**config.mk**
```make
export PLATFORM = ihp-sg13g2
export DESIGN_NAME = uart_receiver
export DESIGN_NICKNAME = d
export VERILOG_FILES = /design/src/rtl/uart_pkg.sv /design/src/rtl/rx_tick_gen.sv /design/src/rtl/uart_receiver.sv
export SDC_FILE = /design/constraint.sdc
export NUM_CORES = 1
export LEC_CHECK = 0
export CAP_MARGIN = 20
export CORE_UTILIZATION = 55
export CTS_CLUSTER_SIZE = 5
export DETAILED_ROUTE_END_ITERATION = 7
export DONT_BUFFER_PORTS = 1
export PLACE_DENSITY_LB_ADDON = 0.08
export RECOVER_POWER = 50
export SYNTH_ARGS = -nofsm -noshare
export SYNTH_HDL_FRONTEND = slang
export SYNTH_SLANG_ARGS = --single-unit
```
**constraint.sdc**
```tcl
create_clock -name clk_slow -period 1.2 [get_ports clk_slow]
set_clock_uncertainty 0.15 [all_clocks]
set_input_delay 0.06 -clock clk_slow [delete_from_list [all_inputs] [get_ports clk_slow]]
set_output_delay 0.06 -clock clk_slow [all_outputs]
set_load 0.005 [all_outputs]
```
**src/rtl/uart_pkg.sv**
```systemverilog
// Shared UART definitions: FSM state encoding and oversampling constants.
package uart_pkg;

    // Ticks per serial bit period.
    localparam int OVERSAMPLE = 16;

    // Tick index (0-based) at which the middle of a bit is reached.
    localparam int MID_SAMPLE = OVERSAMPLE / 2;

    // Width of the per-bit tick counter.
    localparam int SMP_W = $clog2(OVERSAMPLE);

    // 2-bit FSM encoding shared by receiver and transmitter state_out.
    typedef enum logic [1:0] {
        ST_IDLE  = 2'd0,
        ST_START = 2'd1,
        ST_DATA  = 2'd2,
        ST_STOP  = 2'd3
    } state_t;

endpackage

```
**src/rtl/rx_tick_gen.sv**
```systemverilog
// Oversample tick divider: pulses tick once every TICK_DIV clocks while not cleared.
module rx_tick_gen #(
    parameter int TICK_DIV = 8
) (
    input  logic clk_slow,
    input  logic reset,
    input  logic clear,
    output logic tick
);

    localparam int CNT_W = (TICK_DIV > 1) ? $clog2(TICK_DIV) : 1;
    localparam logic [CNT_W-1:0] TERMINAL = CNT_W'(TICK_DIV - 1);

    generate
        if (TICK_DIV < 2) begin : g_bad_div
            $error("rx_tick_gen: TICK_DIV must be at least 2");
        end
    endgenerate

    logic [CNT_W-1:0] r_cnt;

    // Free-running 0..TICK_DIV-1 counter, held at zero while cleared.
    always_ff @(posedge clk_slow) begin
        if (reset || clear) begin
            r_cnt <= '0;
        end else if (r_cnt == TERMINAL) begin
            r_cnt <= '0;
        end else begin
            r_cnt <= r_cnt + 1'b1;
        end
    end

    assign tick = (r_cnt == TERMINAL) && !clear;

endmodule

```
**src/rtl/uart_receiver.sv**
```systemverilog
// 8N1 UART receiver with 16x oversampling that writes each good byte to
// consecutive DRAM addresses and flags bad stop bits.
module uart_receiver
    import uart_pkg::*;
#(
    parameter int          TICK_DIV  = 8,
    parameter logic [15:0] ADDR_INIT = 16'h0000
) (
    input  logic        clk_slow,
    input  logic        reset,
    input  logic        Rx,
    output logic [7:0]  data_out,
    output logic [15:0] address,
    output logic        wren,
    output logic        Rx_busy,
    output logic        frame_err,
    output logic [1:0]  state_out
);

    localparam logic [SMP_W-1:0] SMP_MID  = SMP_W'(MID_SAMPLE - 1);
    localparam logic [SMP_W-1:0] SMP_LAST = SMP_W'(OVERSAMPLE - 1);

    logic             r_sync1;
    logic             r_sync2;
    logic             w_rx;
    state_t           r_state;
    state_t           w_state_next;
    logic             w_tick;
    logic             w_mid_start;
    logic             w_bit_end;
    logic [SMP_W-1:0] r_smp;
    logic [2:0]       r_bit_cnt;
    logic [7:0]       r_shift;
    logic [7:0]       r_data_out;
    logic [15:0]      r_addr;
    logic             r_wren;
    logic             r_frame_err;
    logic             r_wait_high;

    // Two-flop synchronizer for the asynchronous line; idles high.
    always_ff @(posedge clk_slow) begin
        if (reset) begin
            r_sync1 <= 1'b1;
            r_sync2 <= 1'b1;
        end else begin
            r_sync1 <= Rx;
            r_sync2 <= r_sync1;
        end
    end

    assign w_rx = r_sync2;

    // Tick phase restarts from zero every time a frame begins.
    rx_tick_gen #(
        .TICK_DIV (TICK_DIV)
    ) u_tick_gen (
        .clk_slow (clk_slow),
        .reset    (reset),
        .clear    (r_state == ST_IDLE),
        .tick     (w_tick)
    );

    assign w_mid_start = w_tick && (r_smp == SMP_MID);
    assign w_bit_end   = w_tick && (r_smp == SMP_LAST);

    // FSM state register.
    always_ff @(posedge clk_slow) begin
        if (reset) begin
            r_state <= ST_IDLE;
        end else begin
            r_state <= w_state_next;
        end
    end

    // FSM next-state decode.
    always_comb begin
        w_state_next = r_state;
        case (r_state)
            ST_IDLE: begin
                if (!w_rx && !r_wait_high) begin
                    w_state_next = ST_START;
                end
            end
            ST_START: begin
                if (w_mid_start) begin
                    w_state_next = w_rx ? ST_IDLE : ST_DATA;
                end
            end
            ST_DATA: begin
                if (w_bit_end && (r_bit_cnt == 3'd7)) begin
                    w_state_next = ST_STOP;
                end
            end
            ST_STOP: begin
                if (w_bit_end) begin
                    w_state_next = ST_IDLE;
                end
            end
            default: w_state_next = ST_IDLE;
        endcase
    end

    // FSM outputs derived from the current state.
    always_comb begin
        Rx_busy   = (r_state != ST_IDLE);
        state_out = r_state;
    end

    // Bit timing, shifting, DRAM write strobe and address advance.
    always_ff @(posedge clk_slow) begin
        if (reset) begin
            r_smp       <= '0;
            r_bit_cnt   <= '0;
            r_shift     <= '0;
            r_data_out  <= '0;
            r_addr      <= ADDR_INIT;
            r_wren      <= 1'b0;
            r_frame_err <= 1'b0;
        end else begin
            r_wren      <= 1'b0;
            r_frame_err <= 1'b0;
            // The address moves on only after the write cycle has been seen.
            if (r_wren) begin
                r_addr <= r_addr + 16'd1;
            end
            case (r_state)
                ST_IDLE: begin
                    r_smp     <= '0;
                    r_bit_cnt <= '0;
                end
                ST_START: begin
                    if (w_tick) begin
                        // Re-zero at mid start bit so later samples land mid-bit.
                        r_smp <= w_mid_start ? '0 : r_smp + 1'b1;
                    end
                end
                ST_DATA: begin
                    if (w_tick) begin
                        r_smp <= r_smp + 1'b1;
                        if (w_bit_end) begin
                            r_shift   <= {w_rx, r_shift[7:1]};
                            r_bit_cnt <= r_bit_cnt + 3'd1;
                        end
                    end
                end
                ST_STOP: begin
                    if (w_tick) begin
                        r_smp <= r_smp + 1'b1;
                        if (w_bit_end) begin
                            if (w_rx) begin
                                r_data_out <= r_shift;
                                r_wren     <= 1'b1;
                            end else begin
                                r_frame_err <= 1'b1;
                            end
                        end
                    end
                end
                default: begin
                    r_smp <= '0;
                end
            endcase
        end
    end

    // After a bad stop bit the line is still low; wait for it to go high
    // before accepting another start bit.
    always_ff @(posedge clk_slow) begin
        if (reset) begin
            r_wait_high <= 1'b0;
        end else if ((r_state == ST_STOP) && w_bit_end && !w_rx) begin
            r_wait_high <= 1'b1;
        end else if (w_rx) begin
            r_wait_high <= 1'b0;
        end
    end

    assign data_out  = r_data_out;
    assign address   = r_addr;
    assign wren      = r_wren;
    assign frame_err = r_frame_err;

endmodule

```
# Word level (Yosys, flattened, before mapping)
# Cells that the tools add are included.
# totals
register_bits,49
in_bits,3
output_inout_bits,29
word_cells,74
# classes
n_addsub,4
n_eq_ne,15
mux,17
bitwise_logic,3
reduce_logical,23
# ops
op,n
"adder 16 x 1 -> 16 bit, second input constant",1
"!= test 2 bit, second input constant",7
two-way mux 4 bit,3
case mux 4 bit (3 select lines),1
two-way mux 2 bit,5
case mux 2 bit (4 select lines),1
AND reduction 4 bit,2
logical AND 1 bit,7
"adder 3 x 1 -> 3 bit, second input constant",2
"== test 3 bit, second input constant",2
two-way mux 3 bit,2
case mux 3 bit (2 select lines),1
AND reduction 3 bit,2
nonzero test 2 bit,3
"adder 4 x 1 -> 4 bit, second input constant",1
"== test 2 bit, second input constant",2
"== test 4 x 3 -> 1 bit, second input constant",1
"== test 4 bit, second input constant",1
two-way mux 1 bit,4
OR reduction 2 bit,2
OR reduction 4 bit,1
zero test 1 bit,3
NOT 1 bit,3
"== test 2 x 1 -> 1 bit, second input constant",1
other kinds (4),4

# Logic depth before layout (Yosys ltp)
# Gate-level depths: netlist of run 1.
# depth
word_depth,7
ltp_mapped,6
depth_no_buf,4

# By module
# A second synthesis of run 1 with hierarchy kept.
# unflattened
cells_unflattened,244
hier_area_um2,4254.7
# modules_own_cells
mod,n_inst,cells_per_inst,area_each_um2,seq_area_each_um2
uart_receiver,1,232,4009.7,2253.5
rx_tick_gen,1,12,244.9,147.0

# Worst setup path after synthesis of run 1
# Ideal clock, no wire load.
# synth_timing
kind,register to register
startpoint,register u_tick_gen.r_cnt[0]
endpoint,register r_shift[5]
setup_ns,0.126
t_arrival_ns,1.010
required_time_ns,0.924
slack_ns,-0.086
stages_incl_launch_ff,6
n_path_buf,1
path_cell_list,dfrbpq_1 -> nand4_1 -> nor4_2 -> buf_8 -> nand2b_1 -> a21oi_1
# synth_between
elab_chain_len,4
# synth_lines
item,line_no,rtl
from (decl),rx_tick_gen.sv:20,logic [CNT_W-1:0] r_cnt;
from (signal assigned),rx_tick_gen.sv:29,r_cnt <= r_cnt + 1'b1;
== test 3 bit (*),rx_tick_gen.sv:33,assign tick = (r_cnt == TERMINAL) && !clear;
logical AND 1 bit (*),rx_tick_gen.sv:33,
logical AND 1 bit,uart_receiver.sv:64,assign w_bit_end = w_tick && (r_smp == SMP_LAST);
AND reduction 3 bit (no source line) (*),--,
to (signal assigned),uart_receiver.sv:141,"r_shift <= {w_rx, r_shift[7:1]};"
to (decl),uart_receiver.sv:33,logic [7:0] r_shift;
# Every way passes the cells marked *; elsewhere a longest branch is shown, timed or not.
# A chain may end at the register's enable or synchronous reset.

# Worst setup path in the final report of run 1
# layout_timing
startpoint,register u_tick_gen.r_cnt[2]
endpoint,register r_shift[1]
# The elaborated chain is that of the path after synthesis.

==> results of run 1 <==
==> kinds of logic after synthesis <==
kind of cell    Yosys count
compound gates           30
buf+inv                  16
xor+xnor                 15
mux                       6
flops                    49
simple gates            121
other cells               1
==> flip-flops by register name (all words and copies together) (netlist names) <==
name,cells
frame_err,1
r_smp,4
address,16
state_out,2
wren,1
u_tick_gen.r_cnt,3
r_bit_cnt,3
r_sync1,1
r_sync2,1
data_out,8
r_wait_high,1
r_shift,8
==> area by class of cell <==
class                      count  area (um2)
sequential                    49        2410
inverter                       6        32.7
multi-input combinational    172        1770
clock inverter                 7        38.1
clock buffer                   9         131
fill                         336        2010
tie                           49         356
timing repair buffer          54         528
==> where the power goes <==
part | switching, uW | internal (uW)
combinational | 30.4 | 21.2
sequential | 2.45 | 2200
clock | 354 | 294
total | 386 | 2520
==> per-stage QoR <==
| stage | area (um2) | hold WS, ns | total power, uW |
|---|---|---|---|
| 4_1_cts | 5180 | -0.265 | 2930 |
| 5_1_grt | 5260 | -0.274 | 3000 |
| 3_3_place_gp | 4810 | -0.0110 | 2270 |
| 6_report | 5260 | -0.267 | 2900 |
| 2_1_floorplan | 4610 | 0.0152 | 2280 |
| 3_5_place_dp | 4810 | -0.0142 | 2270 |
==> layout by cell type (no fill, tap or decap) <==
cell type | synthesis | final
dfrbpq_1 | 49 | 46
nand2b_1 | 20 | 20
nor2_1 | 21 | 21
and2_1 | 1 | 1
nand2_1 | 31 | 28
and3_1 | 1 | 1
nand4_1 | 6 | 6
xor2_1 | 8 | 8
or4_1 | 2 | 2
nor4_1 | 3 | 1
or2_1 | 5 | 5
nand3_1 | 10 | 10
nor3_2 | 1 | 4
a21oi_1 | 23 | 20
and4_1 | 2 | 2
inv_1 | 6 | 13
o21ai_1 | 4 | 4
buf_1 | 8 | 33
nor3_1 | 6 | 3
dfrbpq_2 | 0 | 3
nor2b_1 | 6 | 6
dlygate4sd3_1 | 0 | 12
or3_1 | 2 | 2
nand3b_1 | 3 | 3
a221oi_1 | 2 | 2
buf_2 | 1 | 7
mux2_1 | 6 | 6
xnor2_1 | 7 | 7
a21oi_2 | 0 | 3
buf_4 | 0 | 11
nor4_2 | 1 | 3
a21o_1 | 1 | 1
nand2_2 | 0 | 3
tiehi | 1 | 49
==> routing by layer <==
metal	part of all wire	track usage	vias to the layer above
Metal3	0.39	0.0902	20
Metal5	0	0	-
Metal2	0.59	0.168	774
Metal1	-	-	1003
Metal4	0.012	0	0
==> worst paths after layout <==
| path | startpoint | end | depth (start not counted) | slack, ns |
|---|---|---|---|---|
| max | u_tick_gen.r_cnt[2]$_SDFF_PP0_ | r_shift[1]$_SDFFE_PP0P_ | 5 | -0.02 |
| min | reset | address[12]$_SDFFE_PP0P_ | 1 | -0.27 |
| max reg2reg | u_tick_gen.r_cnt[2]$_SDFF_PP0_ | r_shift[1]$_SDFFE_PP0P_ | 5 | -0.02 |
| min reg2reg | r_shift[0]$_SDFFE_PP0P_ | data_out[0]$_SDFFE_PP0P_ | 2 | 0.14 |
==> worst max-delay path, cell delays in order (launching register included) <==
cell	delay [ns]
dfrbpq_2	0.19
nand4_1	0.16
nor4_2	0.24
buf_2	0.18
nand2_1	0.10
a21oi_2	0.07
==> Yosys cell counts (all sizes together) (2+ instances only) <==
cell type	instances
mux2	6
dfrbpq	49
a221oi	2
inv	6
and4	2
nand3b	3
nor2	21
or2	5
nand3	10
nor3	7
nor4	4
xor2	8
o21ai	4
buf	10
nand2	31
nor2b	6
or3	2
or4	2
a21oi	23
nand2b	20
nand4	6
xnor2	7
==> what timing repair did <==
| action | 4_1_cts | 5_1_grt |
|---|---|---|
| setup buffers | 0 | 3 |
| pin swaps | 0 | 7 |
| resized for setup | 2 | 12 |
| endpoints found under the hold margin | 49 | 43 |
| setup endpoints to repair | 4 | 27 |
==> results.json, run 1 <==
{
  "status": "finished with violations",
  "failed_checks": "hold timing, setup timing",
  "overflow": 0,
  "drt_first_iter_violations": 118,
  "syn_inst": 238,
  "ios": 32,
  "ant_nets": 0,
  "cts.clk_slew.worst_paths_ns": 0.05,
  "cp_max_fo": 8,
  "pre_cts_ws_ns": -0.00117,
  "via_count": 1797,
  "synth_cell_types": 30,
  "worstMarginPinSlew_ns": 0.196,
  "synthSimpleGateAreaFrac": 0.256,
  "vdd_ir_drop_max_mv": 4.22,
  "synth_compound_area_frac": 0.0678,
  "nNetsFinal": 344,
  "syn_area_mm2": 0.00423,
  "ys_seq_elements": 49,
  "post-route-period-util": 1.02,
  "cp.required_ns": 1.16,
  "synth_flop_cell": "dfrbpq_1",
  "clkLatencyLatePin_ns": 0.23,
  "placed_cells": 315,
  "routed_wl_um": 6690,
  "period_minus_slack_ns": 1.22,
  "rows": 22,
  "cts-root-buf": "buf_4",
  "drt-metal2-wl_um": 3970,
  "dpl.hpwl_um": 4690,
  "finalSetupViolCount": 5,
  "synth.area.top_cells": "dfrbpq_1, nand2_1, a21oi_1",
  "coreArea_mm2": 0.00726,
  "ys_warn_count": 1,
  "cts_max_path_buffers": 2,
  "post_drt_wl_per_cell_um": 19.3,
  "crit_path_end_kind": "register",
  "route.metal3.wl_um": 2630,
  "rsz0062_at_grt": "yes",
  "io_buffers": 0,
  "avgSynthCellArea_um2": 17.8,
  "cts_sinks": 49,
  "powerDensity_mw_per_mm2": 552,
  "route.metal4.wl_um": 82,
  "layout-drive-gt1-share": 0.0983,
  "start_util": 0.582,
  "via_per_inst": 5.19,
  "hold_viol_final": 43,
  "grt.total_usage": 0.0620,
  "synth-xor-area-share": 0.0515,
  "cts_hold_buf": 12,
  "crit_type": "reg -> reg",
  "cts_tree": "done",
  "slew_viol_final": 0,
  "synth_top_area_frac": 0.568,
  "dieArea_mm2": 0.0150,
  "relSlewSlack": 0.922,
  "dieHeight_um": 123,
  "antenna_found_initial": 0,
  "holdWs_ns": -0.267,
  "final_cell_count_no_fill": 346,
  "grt_pass1_vias": 1875,
  "area_delta_synth_final_pct": 24.4,
  "gp_congestion": 0.464,
  "fmax_ghz": 0.819,
  "yosysTopAreaCell": "dfrbpq_1",
  "grt_pass1_wl_um": 10700,
  "yosysSeqAreaShare": 0.568,
  "synthMuxAreaShare": 0.0258,
  "min_path_type": "in -> reg",
  "post-route-drc-count": 0,
  "drtPass1Iterations": 4,
  "tap_cells": 0,
  "worst_slack_ns": -0.0214,
  "fin_util": 0.724,
  "arrival_ns": 1.18,
  "startpoint_type": "register",
  "die_x_um": 123,
  "htreeDepth": 3,
  "insertedDiodeCount": 0,
  "fanout_violations": 0,
  "tns_ns": -0.0355,
  "numCtsBuffers": 9,
  "grt_max_degree": 51,
  "synth_comb_area_leader": "simple AND/OR/NAND/NOR gates",
  "p_leak_uw": 0.150,
  "maxCapViolCount": 0
}
No activity file was read; power rests on OpenSTA's default activity.
==> inputs of run 2 (changes only) <==
--- a/config.mk
+++ b/config.mk
@@ -5,13 +5,14 @@
 export SDC_FILE = /design/constraint.sdc
 export NUM_CORES = 1
 export LEC_CHECK = 0
+export BUFFER_PORTS_ARGS = -buffer_cell sg13g2_buf_2
 export CAP_MARGIN = 20
-export CORE_UTILIZATION = 55
+export CORE_UTILIZATION = 51
 export CTS_CLUSTER_SIZE = 5
 export DETAILED_ROUTE_END_ITERATION = 7
-export DONT_BUFFER_PORTS = 1
 export PLACE_DENSITY_LB_ADDON = 0.08
 export RECOVER_POWER = 50
+export SKIP_LAST_GASP = 1
 export SYNTH_ARGS = -nofsm -noshare
 export SYNTH_HDL_FRONTEND = slang
 export SYNTH_SLANG_ARGS = --single-unit
==> results.json, run 2 (synthesized netlist as in run 1, its figures left out) <==
{
  "cts_tree": "done",
  "via_per_inst": 5.04,
  "overflow": 0,
  "dieArea_mm2": 0.0159,
  "grt_max_degree": 9,
  "nNetsFinal": 375,
  "fmax_ghz": 0.845,
  "tap_cells": 0,
  "ios": 32,
  "slew_viol_final": 0,
  "vdd_ir_drop_max_mv": 5.17,
  "htreeDepth": 3,
  "die_x_um": 126,
  "io_buffers": 31,
  "final_common_cell": "buf_1",
  "post_drt_wl_per_cell_um": 18.1,
  "rsz0062_at_grt": "yes",
  "dpl.hpwl_um": 5140,
  "powerDensity_mw_per_mm2": 538,
  "start_util": 0.536,
  "crit_type": "reg -> reg",
  "rows": 23,
  "cts_sinks": 49,
  "worst_slack_ns": 0.0170,
  "hold_viol_final": 0,
  "insertedDiodeCount": 0,
  "maxCapViolCount": 0,
  "fin_area_mm2": 0.00545,
  "dieHeight_um": 126,
  "final_cell_mix": "buf_1, tiehi, dfrbpq_1",
  "grt.total_usage": 0.0631,
  "finalSetupViolCount": 0,
  "drt_first_iter_violations": 80,
  "holdWs_ns": 0.130,
  "numCtsBuffers": 9,
  "cp_max_fo": 5,
  "tns_ns": 0,
  "post-route-drc-count": 0,
  "final_cell_count_no_fill": 377,
  "drtPass1Iterations": 4,
  "routed_wl_um": 6810,
  "worstMarginPinSlew_ns": 0.213,
  "grt_pass1_wl_um": 11200,
  "fanout_violations": 0,
  "layout-drive-gt1-share": 0.135,
  "ant_nets": 0,
  "min_path_type": "reg -> reg",
  "gp_congestion": 0.479,
  "grt_pass1_vias": 1941,
  "placed_cells": 351,
  "relSlewSlack": 0.915,
  "drt-metal2-wl_um": 4060,
  "cts_max_path_buffers": 2,
  "route.metal4.wl_um": 104,
  "cp.required_ns": 1.16,
  "cts-root-buf": "buf_4",
  "p_leak_uw": 0.175,
  "clkLatencyLatePin_ns": 0.23,
  "post-route-period-util": 0.986,
  "antenna_found_initial": 0,
  "arrival_ns": 1.15,
  "area_delta_synth_final_pct": 28.8,
  "via_count": 1899,
  "status": "finished clean",
  "largest_reg_flops": 16,
  "coreArea_mm2": 0.00789,
  "route.metal3.wl_um": 2650,
  "dpl_cell_area_mm2": 0.00514,
  "crit_path_end_kind": "register",
  "period_minus_slack_ns": 1.18,
  "startpoint_type": "register",
  "pre_cts_ws_ns": -0.0137,
  "cts.clk_slew.worst_paths_ns": 0.05
}
[run 2: cell types whose count changed in the layout (fill, tap and decap cells not counted), sizes merged]
cell         previous run  this run
buf                    51        92
dlygate4sd3            12         2
[run 2: layout make-up]
class	count	area [um2]
fill	394	2440
sequential	49	2410
multi-input combinational	172	1770
timing repair buffer	85	704
tie	49	356
clock buffer	9	131
clock inverter	7	38.1
inverter	6	32.7
[run 2: worst max-delay path, stage by stage (launching register included)]
cell	delay, ns
dfrbpq_2	0.20
nand4_1	0.12
buf_4	0.12
nor3_2	0.19
buf_2	0.15
nand2_2	0.07
a21oi_2	0.07
[run 2: metal layers]
layer,global-route usage,part of all wire,up-vias
Metal5,0,0,-
Metal4,0,0.015,0
Metal3,0.0906,0.39,26
Metal2,0.172,0.60,805
Metal1,-,-,1068
[run 2: what timing repair did]
| item | 4_1_cts | 5_1_grt |
|---|---|---|
| hold buffers | 2 | 0 |
| pin swaps | 1 | 14 |
| gates resized for setup | 0 | 23 |
| endpoints found under the hold margin | 12 | 0 |
| setup endpoints to repair | 8 | 25 |
| setup buffers | 1 | 7 |
[run 2: worst paths after layout]
kind / from / end / slack, ns / cells after the start
max: u_tick_gen.r_cnt[1]$_SDFF_PP0_ / data_out[1]$_SDFFE_PP0P_ / 0.02 / 6
min: u_tick_gen.r_cnt[0]$_SDFF_PP0_ / u_tick_gen.r_cnt[0]$_SDFF_PP0_ / 0.13 / 1
max reg2reg: u_tick_gen.r_cnt[1]$_SDFF_PP0_ / data_out[1]$_SDFFE_PP0P_ / 0.02 / 6
min reg2reg: u_tick_gen.r_cnt[0]$_SDFF_PP0_ / u_tick_gen.r_cnt[0]$_SDFF_PP0_ / 0.13 / 1
[run 2: power by group]
group	internal [uW]	total [uW]	switching, uW
registers	2200	2200	3.00
logic	22.0	67.9	45.9
clock network	294	656	362
total	2520	2930	411
[run 2: stage by stage]
stage,util,total power [uW]
after floorplan,-,2280
after global placement,0.652,2300
after detailed placement,0.652,2300
after CTS,0.678,2950
after global routing,0.690,3020
final,0.690,2930
==> inputs of run 3 (changes only) <==
--- a/config.mk
+++ b/config.mk
@@ -7,7 +7,8 @@
 export LEC_CHECK = 0
 export BUFFER_PORTS_ARGS = -buffer_cell sg13g2_buf_2
 export CAP_MARGIN = 20
-export CORE_UTILIZATION = 51
+export CORE_UTILIZATION = 55
+export CTS_BUF_LIST = sg13g2_buf_4
 export CTS_CLUSTER_SIZE = 5
 export DETAILED_ROUTE_END_ITERATION = 7
 export PLACE_DENSITY_LB_ADDON = 0.08
==> constraint.sdc (replaced) <==
create_clock -name clk_slow -period 1.5 [get_ports clk_slow]
set_clock_uncertainty 0.15 [all_clocks]
set_input_delay 0.075 -clock clk_slow [delete_from_list [all_inputs] [get_ports clk_slow]]
set_output_delay 0.075 -clock clk_slow [all_outputs]
set_load 0.005 [all_outputs]
==> results.json, run 3 (synthesized netlist as in run 1, its figures left out) <==
{
  "finalSetupViolCount": 0,
  "cts-resized-gates": 0,
  "cp.depth": 5,
  "reg2reg_from": "u_tick_gen.r_cnt[0]$_SDFF_PP0_",
  "cts_max_path_buffers": 2,
  "dieArea_mm2": 0.0150,
  "grt_pass1_wl_um": 10400,
  "cts_tree": "done",
  "fanout_violations": 0,
  "multi_input_area_mm2": 0.00170,
  "start_util": 0.582,
  "arrival_ns": 1.31,
  "antenna_found_initial": 0,
  "relSlewSlack": 0.888,
  "drt_first_iter_violations": 57,
  "reg2reg_to": "data_out[5]$_SDFFE_PP0P_",
  "cp.required_ns": 1.45,
  "cts_sinks": 49,
  "holdPathStages": 1,
  "ant_nets": 0,
  "final_cell_mix": "dfrbpq_1, tiehi, buf_1",
  "maxCapViolCount": 0,
  "tns_ns": 0,
  "rsz0062_at_grt": "no",
  "dieHeight_um": 123,
  "dpl.hpwl_um": 4630,
  "fin_area_mm2": 0.00507,
  "crit_path_end_kind": "register",
  "grt_pass1_vias": 1820,
  "cts.clk_slew.worst_paths_ns": 0.05,
  "fmax_ghz": 0.738,
  "io_buffers": 31,
  "p_leak_uw": 0.148,
  "crit_chain": "nand4_1 > nor3_2 > buf_8 > nand2_1 > a21oi_1",
  "routed_wl_um": 6050,
  "hold_viol_final": 0,
  "post-route-period-util": 0.903,
  "grt_max_degree": 9,
  "numCtsBuffers": 9,
  "via_per_inst": 5.21,
  "worstMarginPinSlew_ns": 0.281,
  "nFillCells": 386,
  "min_path_type": "reg -> reg",
  "drt-metal2-wl_um": 3360,
  "crit_buf_inv": 1,
  "route.metal4.wl_um": 107,
  "ios": 32,
  "slowest_delay_ns": 0.30,
  "via_count": 1791,
  "pre_cts_ws_ns": 0.163,
  "crit_family": "simple AND/OR/NAND/NOR gates",
  "grt.total_usage": 0.0587,
  "area_delta_synth_final_pct": 20.0,
  "clkLatencyLatePin_ns": 0.23,
  "cp_max_fo": 8,
  "rows": 22,
  "dpl_cell_area_mm2": 0.00492,
  "r2r_slack_ns": 0.15,
  "insertedDiodeCount": 0,
  "die_x_um": 123,
  "rr_worst_depth": 5,
  "worst_slack_ns": 0.145,
  "slowest_stage": "nor3_2",
  "gp_congestion": 0.474,
  "cts-root-buf": "buf_4",
  "register_area_mm2": 0.00240,
  "layout-drive-gt1-share": 0.0465,
  "overflow": 0,
  "route.metal3.wl_um": 2580,
  "slew_viol_final": 0,
  "vdd_ir_drop_max_mv": 4.00,
  "htreeDepth": 3,
  "largest_reg_flops": 16,
  "post_drt_wl_per_cell_um": 17.6,
  "powerDensity_mw_per_mm2": 458,
  "startpoint_type": "register",
  "status": "finished clean",
  "crit_type": "reg -> reg",
  "coreArea_mm2": 0.00726,
  "cp-startpoint": "u_tick_gen.r_cnt[0]$_SDFF_PP0_",
  "endpoint": "data_out[5]$_SDFFE_PP0P_",
  "post-route-drc-count": 0,
  "nNetsFinal": 342,
  "drtPass1Iterations": 4,
  "period_minus_slack_ns": 1.35,
  "tap_cells": 0
}
[run 3: changes by cell type in the layout (fill, tap and decap cells not counted), moves of 4 or more]
cell / previous run / this run
buf_2: 13 / 4
buf_4: 13 / 9
a21oi_1: 18 / 23
nand2_2: 5 / 0
dfrbpq_1: 42 / 49
a21oi_2: 5 / 0
nand2_1: 26 / 31
buf_1: 65 / 45
dfrbpq_2: 7 / 0
[run 3: through the flow]
stage	cells	hold slack (ns)	total power (uW)	utilization
after floorplan	286	0.0302	1820	-
after global placement	326	0.0880	1830	0.678
after detailed placement	326	0.0889	1830	0.678
after CTS	344	0.140	2350	0.706
after global routing	344	0.157	2400	0.698
final	344	0.138	2330	0.698
[run 3: final cells by class]
type | count | area share
clock buffer | 9 | 0.0258
clock inverter | 7 | 0.00751
inverter | 6 | 0.00644
multi-input combinational | 172 | 0.334
sequential | 49 | 0.473
tie | 49 | 0.0701
timing repair buffer | 52 | 0.0826
[run 3: layer usage]
| metal | up-vias | part of all wire | GRT usage |
|---|---|---|---|
| Metal5 | - | 0 | 0 |
| Metal4 | 0 | 0.018 | 0 |
| Metal3 | 27 | 0.43 | 0.0895 |
| Metal2 | 762 | 0.56 | 0.153 |
| Metal1 | 1002 | - | - |
[run 3: how the worst min path moves through the flow]
stage | startpoint | endpoint | slack, ns
4_1_cts | r_sync1$_SDFF_PP1_ | r_sync2$_SDFF_PP1_ | 0.14
6_report | r_sync1$_SDFF_PP1_ | r_sync2$_SDFF_PP1_ | 0.14
3_3_place_gp | Rx | r_sync1$_SDFF_PP1_ | 0.09
3_5_place_dp | Rx | r_sync1$_SDFF_PP1_ | 0.09
5_1_grt | r_sync1$_SDFF_PP1_ | r_sync2$_SDFF_PP1_ | 0.16
2_1_floorplan | Rx | r_sync1$_SDFF_PP1_ | 0.03
[run 3: where the power goes]
group          total [uW]  internal (uW)  switching (uW)
Combinational        48.9           15.3            33.6
Sequential           1760           1760            3.17
Clock                 512            235             277
[run 3: repair_timing]
item | in CTS | in global routing
endpoints found under the setup margin | 0 | 0
setup buffers | 0 | 0
endpoints found under the hold margin | 8 | 0
hold buffers | 2 | 0
